--- src/rtl/interrupt_ack_sequencer.sv ---
// -----------------------------------------------------------------------------
// interrupt_ack_sequencer
//
// Purpose:
//   Runs the two-pulse INTA handshake of an 8259-style interrupt controller.
//   - Picks the highest-priority unmasked request under rotating priority.
//   - Blocks any request that would not preempt the current in-service level
//     (fully nested mode).
//   - Raises INT toward the CPU.
//   - On the first INTA pulse, latches the acknowledged level and pulses the
//     ISR-set and IRR-clear strobes.
//   - On the second INTA pulse, drives the vector byte.
//   - Optionally clears the in-service bit on exit when auto-EOI is enabled.
//
// Ports:
//   clk              system clock, rising-edge active
//   reset            synchronous, active-high
//   int_ack_n        CPU INTA, active-low, already synchronised to clk
//   irr              interrupt request register
//   int_mask         OCW1 mask (1 = level masked)
//   isr              in-service register
//   priority_rotate  level that currently holds the lowest priority
//   vector_base      ICW2 bits T7-T3
//   auto_eoi         ICW4 AEOI enable
//   INT              registered interrupt request to the CPU
//   set_isr          one-cycle one-hot strobe that sets the in-service bit
//   clear_IRR        one-cycle one-hot strobe that clears the request bit
//   auto_eoi_clear   one-cycle one-hot strobe that clears in-service under AEOI
//   vector_data      vector byte, valid only while vector_data_en is high
//   vector_data_en   drive enable for vector_data (second INTA pulse)
//   busy             high whenever an acknowledge sequence is in progress
// -----------------------------------------------------------------------------
module interrupt_ack_sequencer #(
  parameter logic [2:0] SPURIOUS_LEVEL = 3'd7
) (
  input  logic       clk,
  input  logic       reset,
  input  logic       int_ack_n,
  input  logic [7:0] irr,
  input  logic [7:0] int_mask,
  input  logic [7:0] isr,
  input  logic [2:0] priority_rotate,
  input  logic [4:0] vector_base,
  input  logic       auto_eoi,
  output logic       INT,
  output logic [7:0] set_isr,
  output logic [7:0] clear_IRR,
  output logic [7:0] auto_eoi_clear,
  output logic [7:0] vector_data,
  output logic       vector_data_en,
  output logic       busy
);

  typedef enum logic [1:0] {
    IDLE  = 2'd0,
    ACK1  = 2'd1,
    WAIT2 = 2'd2,
    ACK2  = 2'd3
  } state_t;

  state_t     state_q, state_d;
  logic       int_ack_n_q;
  logic       int_q, int_d;
  logic [7:0] set_q, set_d;
  logic [7:0] aeoi_q, aeoi_d;
  logic [2:0] ack_level_q, ack_level_d;
  logic       spurious_q, spurious_d;

  // ---------------------------------------------------------------------------
  // INTA edge detection against the registered copy of int_ack_n.
  // ---------------------------------------------------------------------------
  logic ack_fall, ack_rise;

  assign ack_fall = int_ack_n_q & ~int_ack_n;
  assign ack_rise = ~int_ack_n_q & int_ack_n;

  // ---------------------------------------------------------------------------
  // Priority resolution.
  // The scan walks ranks from highest priority (rank 0) downward. The level
  // holding rank r is priority_rotate + 1 + r (mod 8). The first candidate hit
  // is the winner. The first in-service bit hit sets the nesting limit.
  // ---------------------------------------------------------------------------
  logic [7:0] cand;
  logic [2:0] scan_level;
  logic       win_found, isr_found;
  logic [2:0] win_level, win_rank, isr_rank;
  logic       valid_win;

  assign cand = irr & ~int_mask;

  always_comb begin
    // NOTE: every variable gets a default before the loop; otherwise a path
    // that never assigns it would infer a latch.
    scan_level = '0;
    win_found  = 1'b0;
    win_level  = '0;
    win_rank   = '0;
    isr_found  = 1'b0;
    isr_rank   = '0;
    for (int r = 0; r < 8; r++) begin
      scan_level = priority_rotate + 3'd1 + 3'(r);
      if (!win_found && cand[scan_level]) begin
        win_found = 1'b1;
        win_level = scan_level;
        win_rank  = 3'(r);
      end
      if (!isr_found && isr[scan_level]) begin
        isr_found = 1'b1;
        isr_rank  = 3'(r);
      end
    end
  end

  // A winner must strictly outrank everything already in service; an empty
  // ISR imposes no limit.
  assign valid_win = win_found && (!isr_found || (win_rank < isr_rank));

  // ---------------------------------------------------------------------------
  // FSM: state register.
  // ---------------------------------------------------------------------------
  always_ff @(posedge clk) begin
    // NOTE: non-blocking assignments keep every register sampling pre-edge
    // values, so ordering between sequential blocks cannot matter.
    if (reset) begin
      state_q <= IDLE;
    end else begin
      state_q <= state_d;
    end
  end

  // ---------------------------------------------------------------------------
  // FSM: next-state logic.
  // A falling INTA edge in ACK1 or ACK2 is ignored. A falling edge in IDLE
  // always starts a sequence, even with INT low (the spurious path).
  // ---------------------------------------------------------------------------
  always_comb begin
    state_d = state_q;
    case (state_q)
      IDLE:    if (ack_fall) state_d = ACK1;
      ACK1:    if (ack_rise) state_d = WAIT2;
      WAIT2:   if (ack_fall) state_d = ACK2;
      ACK2:    if (ack_rise) state_d = IDLE;
      default: state_d = IDLE;
    endcase
  end

  // ---------------------------------------------------------------------------
  // FSM: output logic (combinational from the current state).
  // ---------------------------------------------------------------------------
  always_comb begin
    busy           = (state_q != IDLE);
    vector_data_en = (state_q == ACK2);
    vector_data    = (state_q == ACK2) ? {vector_base, ack_level_q} : 8'h00;
  end

  // ---------------------------------------------------------------------------
  // Datapath next-state.
  // INT is suppressed on the acknowledging edge, so it drops in the same clock
  // edge that enters ACK1. The acknowledged level is frozen at that edge and
  // held until the sequence completes, whatever the request inputs do.
  // ---------------------------------------------------------------------------
  always_comb begin
    int_d       = (state_q == IDLE) && valid_win && !ack_fall;
    set_d       = '0;
    aeoi_d      = '0;
    ack_level_d = ack_level_q;
    spurious_d  = spurious_q;

    if ((state_q == IDLE) && ack_fall) begin
      ack_level_d = valid_win ? win_level : SPURIOUS_LEVEL;
      spurious_d  = !valid_win;
      if (valid_win) begin
        set_d = 8'd1 << win_level;
      end
    end

    if ((state_q == ACK2) && ack_rise && auto_eoi && !spurious_q) begin
      aeoi_d = 8'd1 << ack_level_q;
    end
  end

  // ---------------------------------------------------------------------------
  // Datapath registers. Reset drops any pulse that is in flight.
  // ---------------------------------------------------------------------------
  always_ff @(posedge clk) begin
    if (reset) begin
      int_ack_n_q <= 1'b1;
      int_q       <= 1'b0;
      set_q       <= '0;
      aeoi_q      <= '0;
      ack_level_q <= '0;
      spurious_q  <= 1'b0;
    end else begin
      int_ack_n_q <= int_ack_n;
      int_q       <= int_d;
      set_q       <= set_d;
      aeoi_q      <= aeoi_d;
      ack_level_q <= ack_level_d;
      spurious_q  <= spurious_d;
    end
  end

  assign INT            = int_q;
  assign set_isr        = set_q;
  assign clear_IRR      = set_q;
  assign auto_eoi_clear = aeoi_q;

endmodule
--- config.mk ---
export PLATFORM = ihp-sg13g2
export DESIGN_NAME = interrupt_ack_sequencer
export DESIGN_NICKNAME = d
export VERILOG_FILES = /design/src/rtl/interrupt_ack_sequencer.sv
export SDC_FILE = /design/constraint.sdc
export NUM_CORES = 1
export LEC_CHECK = 0
export BUFFER_PORTS_ARGS = -buffer_cell sg13g2_buf_2
export CAP_MARGIN = 20
export CORE_MARGIN = 30
export CORE_UTILIZATION = 35
export DETAILED_ROUTE_END_ITERATION = 12
export PLACE_DENSITY = 0.62
export SLEW_MARGIN = 30
export SYNTH_ARGS = -nofsm -noshare
export SYNTH_HDL_FRONTEND = slang
export SYNTH_SLANG_ARGS = --single-unit
--- constraint.sdc ---
create_clock -name clk -period 2.8 [get_ports clk]
set_clock_uncertainty 0.15 [all_clocks]
set_input_delay 0.28 -clock clk [delete_from_list [all_inputs] [get_ports clk]]
set_output_delay 0.28 -clock clk [all_outputs]
set_load 0.005 [all_outputs]
# Yosys cells after proc, flatten, opt, wreduce, memory -nomap -nowiden

Cells that the tools add are included.

Bits of input ports: 36
Register bits: 24

Reduce and logical (&&, ||, !) cells: 45
Add/subtract/negate cells: 8
Bitwise gates (word level): 9
Shifts and indexed selects: 2
Equality and inequality tests: 7
Magnitude comparators: 9
Multiplexer cells: 77

Operator list:

| kind                                               | number |
|---|---|
| two-way mux 3 bit                                  | 21 |
| binary-select mux 1 bit (select 3 bit)             | 16 |
| two-way mux 1 bit                                  | 34 |
| < comparator 3 x 4 -> 1 bit, second input constant | 8 |
| logical AND 1 bit                                  | 21 |
| zero test 1 bit                                    | 18 |
| << shifter 1 x 3 -> 8 bit, first input constant    | 2 |
| adder 3 bit, second input constant                 | 4 |
| bitwise AND 8 bit                                  | 1 |
| two-way mux 2 bit                                  | 4 |
| two-way mux 8 bit                                  | 1 |
| inverter 8 bit                                     | 1 |
| case mux 2 bit (4 select lines)                    | 1 |
| adder 3 x 1 -> 3 bit, second input constant        | 2 |
| adder 3 x 2 -> 3 bit, second input constant        | 2 |
| inequality test 2 bit, second input constant       | 3 |
| inverter 1 bit                                     | 5 |
| == test 2 bit, second input constant               | 2 |
| AND reduction 4 bit                                | 1 |
| < comparator 3 bit                                 | 1 |
| OR reduction 3 bit                                 | 1 |
| bitwise AND 1 bit                                  | 2 |
| == test 2 x 1 -> 1 bit, second input constant      | 1 |
| zero test 2 bit                                    | 1 |
| 4 further kinds                                    | 4 |

# Depth between registers and ports, before layout

Gate-level depths: netlist (run 1).

Depth in word-level cells: 31
Mapped depth: 13
Depth with buffers taken out: 9

# Worst setup path before layout (run 1)

No wires, ideal clock.

Path kind: input port to flip-flop
Start: input port priority_rotate[1]
End: register set_q[6] (netlist: clear_IRR[6])
Data arrival time: 1.821 ns
Setup time: 0.120 ns
Buffers on the path: 1
Cell stages on the path: 10
Slack: 0.709 ns
Path through: buf_16 -> nand2_2 -> xnor2_1 -> mux2_2 -> nand3b_1 -> a221oi_1 -> a22oi_1 -> a221oi_1 -> and3_1 -> and4_1

Longest elaborated chain between the ends: 30

RTL lines:

| what                                                          | RTL line | text |
|---|---|---|
| start: declaration                                            | 42       | `input logic [2:0] priority_rotate,` |
| adder 3 x 1 -> 3 bit (*)                                      | 101      | `scan_level = priority_rotate + 3'd1 + 3'(r);` |
| branches (longest 29 deep; another with adder 3 x 1 -> 3 bit) | -        |  |
| end signal: assignment                                        | 196      | `set_q <= set_d;` |
| end: declaration                                              | 64       | `logic [7:0] set_q, set_d;` |

Mark *: on every way between the ends. The select of a mux whose other input is x is not followed.
A chain may end at the register's enable or synchronous reset.

# Final worst setup path (run 1)

Start: input port priority_rotate[0]
End: register set_q[5] (netlist: clear_IRR[5])

Same word-level chain as after synthesis.

==> results by stage, run 1 <==
Power and ir drop:
- The fraction of power consumed by the clock network is 0.149.
- The total power density per cell area is 173 mW/mm^2.
- VDD sags by at most 2.05 mV.
- Overall power consumption after layout is estimated at 0.891 mW.
- The leakage power is 473 nW.
- The power dissipated by switching net loads is 0.219 mW.
- The share of total power consumed by net switching is 0.246.
- The share of total power dissipated in sequential elements is 0.539.
- The proportion of power drawn by combinational gates is 0.312.
- The internal power of the cells totals 0.672 mW.

Clock network:
- The source-to-sink clock delay at the later pin of the worst-skew pair is 0.19 ns.
- TritonCTS built the clock tree.
- The maximum clock path buffer count is 2.
- Once the clock tree was built, the setup fixing pass inserted 0 buffers.
- The buffer type at the clock tree root is buf_4.
- The number of gates resized after CTS was 0.
- The number of buffers inserted for hold repair after clock tree synthesis is 0.
- The total number of H-tree levels is 2.
- The clock net in this run drives a total of 24 sinks.
- In this run, CTS created clock tree buffers numbering 5.
- The clock-pin slew of the registers on the worst-case setup and hold paths is 0.04 ns.

Setup path:
- In this design, the stage delay of the slowest critical-path cell is 0.25 ns.
- The critical path data required time is 2.72 ns.
- The arrival time reported for the critical path endpoint is 2.28 ns.
- The highest-delay cell along the critical path is buf_1.
- Traced cell by cell, the critical path runs through buf_2 -> buf_1 -> nor2_1 -> xnor2_1 -> buf_1 -> mux2_1 -> nand3_1 -> nor2b_1 -> a21oi_1 -> a21o_1 -> o21ai_1 -> buf_1 -> and4_1.
- Of all nets on the critical path, the largest fanout is 8.
- The cell repeated most along the worst path is buf_1.
- The startpoint kind of the worst setup timing path is a primary input.
- The kind of end point of the critical path is a flip-flop.
- The type of the worst setup path is primary input to flip-flop.

Cells and area:
- The layout overhead on the synthesized area is 14.8%.
- The ratio of cells with drive above 1 in the final layout is 0.237.
- Once layout is complete, the utilization of the core stands at 0.418.
- The antenna cell count is 0.
- The final layout contains 409 nets.
- After the flow finishes, the layout carries non-filler instances totaling 371.
- The post-layout instance area is 0.00516 mm^2.
- The layout has 790 filler cells.

Timing:
- The max-fanout violation count is 0.
- Timing would allow up to 424 MHz.
- The summed negative setup slack over all endpoints is 0 ns.
- The final setup violation count is 0.
- The final count of pins violating max slew was 0.
- The worst path setup slack after routing is 0.439 ns.
- The worst path needs 2.36 ns of the cycle, external delays included.
- Across all hold checks on the routed design, the worst slack comes to 0.136 ns.
- The slew at the pin closest to its max-slew limit is 0.289 ns.
- Of the available clock period, the critical path in the final layout requires 0.843.
- Setup repair after global routing left no endpoint under its margin.
- In this run the tightest slew margin relative to its limit is 0.885.
- The number of hold-slack violations in the final timing report is 0.

Logic synthesis:
- The average instance in the mapped netlist occupies 16.3 um^2.
- After synthesis, the most frequently instantiated cells are nor2_1, dfrbpq_1, mux4_1, nand2_1.
- Summed over all instances, the cell type with the most area after synthesis is dfrbpq_1.
- The synthesized netlist contains 37 unique library cells.
- Ranked by total cell area, the synthesized netlist is headed by dfrbpq_1, mux4_1, mux2_1.
- After synthesis the netlist holds a flip-flop and latch count of 24.
- The fraction of synthesized cell area taken by the top area cell type is 0.261.
- The most numerous cell in the Yosys netlist is nor2_1.
- Synthesis produced 276 cells.
- The count of yosys warnings during synthesis is 1.
- The summed instance area of the synthesized netlist is 0.00450 mm^2.
- The most common flop cell mapped by yosys is dfrbpq_1.
- The share of the Yosys chip area taken by registers is 0.261.

Place:
- The post-placement setup slack is 0.239 ns.
- The port buffer count is 70.
- The final weighted congestion of routability-driven global placement is 0.537.
- The placed instances occupy a cell area of 0.00509 mm^2.
- The estimated wirelength of the detail-placed design is 8670 um.
- The number of placed cells counting well taps is 366.

Routing:
- Using the TritonRoute via totals, the vias-per-cell ratio works out to 6.12.
- The per-cell routed wire length is 26.9 um.
- For this run, design rule violations remaining after detail routing come to 0.
- In this run, the number of DRC markers left after iteration 0 of detailed routing was 103.
- The total detailed-routing wirelength is 9990 um.
- Once detail routing completed, the nets flagged for antenna violations numbered 0.
- The number of detailed-route iterations in the first pass is 4.
- The routed layout has 2,270 vias.

Status:
- The flow ran to the end, and the final reports show no timing, DRC or antenna violations.

Global route:
- After global routing, the most crowded layer is Metal2.
- The Metal4 global-route usage is 0.
- The global-route congestion overflow total is 0.
- Entering global routing, the biggest net connects 9 pins.
- The first-pass GRT wire length is 15,200 um.
- The number of antenna violations at the first check in global routing is 0.
- In the global route stage, Metal2 resource usage came out at 0.103.
- For this run, the total global-route usage over all layers was measured as 0.0430.
- The number of global-route vias before repair is 2,355.
- The Metal3 global-route usage is 0.0725.

Hold path:
- The path type of the worst min-delay path is primary input to flip-flop.

Die:
- The number of rows in the core area is 29.
- The number of placed I/O pins is 71.
- The die boundary height is 173 um.
- The tap cell count is 0.
- The core box area is 0.0124 mm^2.
- For this configuration, the core starts out at a cell density of 0.364.
- From left edge to right edge, the die measures 173 um.
- The total die area is 0.0301 mm^2.

Flow run:
- The tool flagged a number of max-cap violations equal to 0.
[routing by layer]
layer	up-vias	wire [um]
Metal5	-	0
Metal3	42	4630
Metal1	1218	-
Metal2	1010	5130
Metal4	0	238
[state kept, by name (all words and copies together) (netlist names)]
signal,count
state_q,2
INT,1
auto_eoi_clear,8
ack_level_q,3
int_ack_n_q,1
clear_IRR,8
spurious_q,1
[path summary, 6_finish.rpt]
| path | end | cells after the start | start | slack (ns) |
|---|---|---|---|---|
| setup reg to reg | clear_IRR[0] | 5 | int_ack_n_q | 1.57 |
| setup / recovery | clear_IRR[5] | 13 | priority_rotate[0] | 0.44 |
| hold reg to reg | spurious_q | 2 | spurious_q | 0.16 |
| hold / removal | int_ack_n_q | 2 | int_ack_n | 0.14 |
[final cells by class]
class                      instances  area, um^2  area share
clock buffer                       5        72.6      0.0141
multi-input combinational        217        2880       0.559
sequential                        24        1180       0.228
tie                               24         174      0.0337
timing repair buffer              87         760       0.147
inverter                          14        96.2      0.0186
[cells by family (layout without fill, tap and decap cells)]
| family | after synthesis | after routing | share of synthesized area |
|---|---|---|---|
| and+or+nand+nor | 130 | 130 | 0.260 |
| DFF | 24 | 24 | 0.261 |
| muxes | 42 | 42 | 0.269 |
| other | 1 | 24 | 0.00161 |
| buffers and inverters | 34 | 106 | 0.0960 |
| AOI/OAI and AO/OA | 42 | 42 | 0.102 |
| xor gates and xnor gates | 3 | 3 | 0.00968 |
[layout by cell type, fill, tap and decap left out, types with 8 or more instances in the layout]
| cell type | n |
|---|---|
| tiehi | 24 |
| buf_2 | 71 |
| dfrbpq_1 | 24 |
| a221oi_1 | 11 |
| buf_1 | 16 |
| inv_1 | 11 |
| nand2b_1 | 14 |
| mux2_1 | 14 |
| and2_1 | 15 |
| mux4_1 | 22 |
| nand2_1 | 16 |
| and4_1 | 8 |
| nor2b_1 | 15 |
| o21ai_1 | 14 |
| nor3_1 | 12 |
| nor2_1 | 30 |
| a21oi_1 | 9 |
[worst max-delay path: cells and delay by family]
family,cells,cell delay [ns]
XOR/XNOR,1,0.14
AO/OA/AOI/OAI,3,0.40
AND/OR/NAND/NOR,4,0.60
multiplexers,1,0.16
buffers and inverters,4,0.70
[power by group through the flow]
stage	Clock [mW]	Combinational, mW	Sequential [mW]
6_report	0.133	0.278	0.480
5_1_grt	0.151	0.305	0.480
4_1_cts	0.140	0.278	0.480
3_5_place_dp	0	0.277	0.486
3_3_place_gp	0	0.273	0.485
2_1_floorplan	0	0.224	0.485
(Power assumes the default switching activity.)
==> run 2: changes to the inputs <==
- PLACE_DENSITY: 0.62 -> 0.65
- clock period: 2.8 -> 2 ns (I/O delays scaled with it)
==> run 2 against run 1 <==
  * Global-route usage up 0.22 points
  * Utilization up 6.0 points
  * Cell count up 22%
  * Wire length up 6.0%
  * Clock-buffer cell count unchanged
  * Total power up 50%
==> results by stage, run 2 (synthesis gave the netlist of run 1 again) <==
Global route:
- The first-pass GRT wire length was 16,100 um (+6.4%).
- The maximum number of pins on one net before global-route repair is 9 (unchanged).
- The global-route congestion overflow total is 0 (unchanged).
- The overall fraction of global-route tracks in use was 0.0452 (+0.00220).
- The number of global-route vias before repair was 2,543 (+8.0%).
- The number of antenna violations at the first check in global routing came to 0 (unchanged).

Setup path:
- The worst setup path is captured at a flip-flop.
- The cell repeated most along the worst path is a221oi_1.
- The count of buffer and inverter cells on the critical path is 2 (-2).
- The slowest stage of the critical path is the mux4_1 cell.
- The startpoint kind of the worst setup timing path is a primary input.
- The type of the worst setup path is primary input to flip-flop.
- The arrival time reported for the critical path endpoint is 1.84 ns (-0.44 ns).
- The cell family contributing the most delay on the critical path is compound AO/OA/AOI/OAI gates.
- The peak fanout along the critical path is 5 (-3).
- The longest individual stage delay on the worst path came to 0.24 ns (about the same).
- The critical path data required time is 1.92 ns (-0.80 ns).
- Walking the worst path, the cells encountered are buf_2 -> inv_8 -> mux4_1 -> mux2_2 -> nand3b_1 -> a221oi_1 -> a22oi_1 -> a221oi_1 -> and3_1 -> and4_1.

Routing:
- The number of detailed-route iterations in the first pass came to 4 (unchanged).
- The final antenna-violating net count was 0 (unchanged).
- The per-cell routed wire length came to 23.4 um (-13%).
- The number of vias per cell is 5.64 (-7.8%).
- The number of design rule violations left after detail routing is 0 (unchanged).
- The via count is 2,556 (+13%).
- The total detailed-routing wirelength is 10,600 um (+6.0%).
- The starting DRC count in detailed routing came to 92 (-11%).

Die:
- The width of the die is 173 um (unchanged).
- The number of placed I/O pins came to 71 (unchanged).
- The die boundary height was 173 um (unchanged).
- The total die area is 0.0301 mm^2 (unchanged).
- The tap cell count is 0 (unchanged).
- The core box area is 0.0124 mm^2 (unchanged).
- The number of rows in the core area is 29 (unchanged).
- The effective utilization at floorplan is 0.364 (unchanged).

Timing:
- The achievable clock frequency is 522 MHz.
- The worst path setup slack after routing is 0.0841 ns (-0.355 ns).
- The time the final worst path needs with I/O delays and setup is 1.92 ns.
- The slew at the pin closest to its max-slew limit is 0.227 ns (-0.0618 ns).
- The number of hold-slack violations in the final timing report was 0 (unchanged).
- The share of the cycle needed by the critical path after routing is 0.958.
- The final count of pins violating max slew came to 0 (unchanged).
- The final setup violation count is 0 (unchanged).
- The max-fanout violation count is 0 (unchanged).
- The worst max-slew margin expressed relative to the limit is 0.909 (+0.0247).
- The summed negative setup slack over all endpoints is 0 ns (unchanged).

Power and ir drop:
- The share of total power consumed by net switching is 0.246 (+0.000759).
- The relative contribution of sequential cells to total power is 0.503 (-0.036).
- The leakage power was 436 nW (-7.8%).
- The maximum vdd ir drop was 4.22 mV (+110%).
- The power dissipated by switching net loads is 0.329 mW (+51%).
- The fraction of power consumed by the clock network is 0.139 (-0.010).
- The proportion of power drawn by combinational gates is 0.359 (+0.047).
- The total power density per cell area came to 227 mW/mm^2 (+31%).
- The internal portion of total power is 1.01 mW (+50%).

Clock network:
- The TritonCTS clock tree is built.
- The maximum clock path buffer count is 2 (unchanged).
- The total number of H-tree levels is 2 (unchanged).
- The clock-pin slew of the registers on the worst-case setup and hold paths is 0.04 ns (about the same).
- The buffer type at the clock tree root is buf_4.
- The number of clock sinks was 24 (unchanged).
- The source-to-sink clock delay at the later pin of the worst-skew pair was 0.19 ns (about the same).
- The number of buffers inserted during clock tree synthesis was 5 (unchanged).

Place:
- The final weighted congestion of routability-driven global placement is 0.533 (-0.78%).
- The estimated wirelength of the detail-placed design is 9220 um (+6.3%).
- The post-placement setup slack was -0.150 ns (-0.390 ns).
- The port buffer count is 70 (unchanged).
- The cell area after placement is 0.00576 mm^2 (+13%).
- The number of placed cells counting well taps is 443 (+21%).

Cells and area:
- The post-layout instance area is 0.00590 mm^2 (+14%).
- The library cell used most frequently in the layout, excluding fill and tap cells, is buf_2.
- The footprint of the multi-input gates is 0.00288 mm^2 (unchanged).
- The top cell types in the final layout, fill and taps aside, are buf_2, buf_1, nor2_1, dfrbpq_1, tiehi.
- The antenna cell count is 0 (unchanged).
- Relative to the synthesized area, the layout overhead comes to 31.2%.
- The number of inserted filler cells in the final layout is 757 (-4.2%).
- The area of all sequential standard cells came to 0.00118 mm^2 (unchanged).
- The ratio of cells with drive above 1 in the final layout came to 0.234 (-0.00320).
- The number of nets at the end of the flow is 491 (+20%).
- The non-filler instance count after layout is 453 (+22%).

Flow run:
- The count of max-cap constraint violations is 0 (unchanged).

Hold path:
- The path type of the worst min-delay path is primary input to flip-flop.

Status:
- The flow ran to the end, and the final reports show no timing, DRC or antenna violations.
==> run 2: layout make-up <==
class | instances | area share
inverter | 14 | 0.0163
clock buffer | 5 | 0.0123
timing repair buffer | 169 | 0.254
sequential | 24 | 0.199
tie | 24 | 0.0295
multi-input combinational | 217 | 0.489
==> run 2: what timing repair did <==
action                     CTS  global route
hold buffers                 1             0
resized for setup            0             5
hold endpoints to repair     1             0
setup buffers                0             5
setup endpoints to repair    0            13
==> run 2: worst paths after layout <==
kind	start	end	slack (ns)	depth (start not counted)
setup / recovery	priority_rotate[2]	clear_IRR[6]	0.08	10
hold / removal	int_ack_n	int_ack_n_q	0.06	2
setup reg to reg	int_ack_n_q	clear_IRR[4]	0.80	5
hold reg to reg	ack_level_q[2]	ack_level_q[2]	0.17	2
==> run 2: power by group through the flow <==
| stage | combinational (mW) | sequential [mW] | clock (mW) |
|---|---|---|---|
| after floorplan | 0.313 | 0.678 | 0 |
| after global placement | 0.459 | 0.680 | 0 |
| after detailed placement | 0.467 | 0.680 | 0 |
| after CTS | 0.469 | 0.672 | 0.193 |
| after global routing | 0.523 | 0.673 | 0.211 |
| final | 0.479 | 0.672 | 0.186 |
==> run 2: metrics by stage <==
step | hold slack [ns] | total power, mW | utilization
floorplan | 0.128 | 0.992 | -
detailed placement | 0.167 | 1.15 | 0.466
finish | 0.0558 | 1.34 | 0.477
CTS | 0.0519 | 1.33 | 0.473
global placement | 0.156 | 1.14 | 0.466
global route | 0.0588 | 1.41 | 0.477
==> run 2: per-layer routing <==
metal / track usage / share of wire / vias up / wire [um]
Metal2: 0.112 / 0.53 / 1131 / 5590
Metal1: - / - / 1378 / -
Metal4: 0 / 0.029 / 0 / 311
Metal5: 0 / 0 / - / 0
Metal3: 0.0734 / 0.44 / 47 / 4700
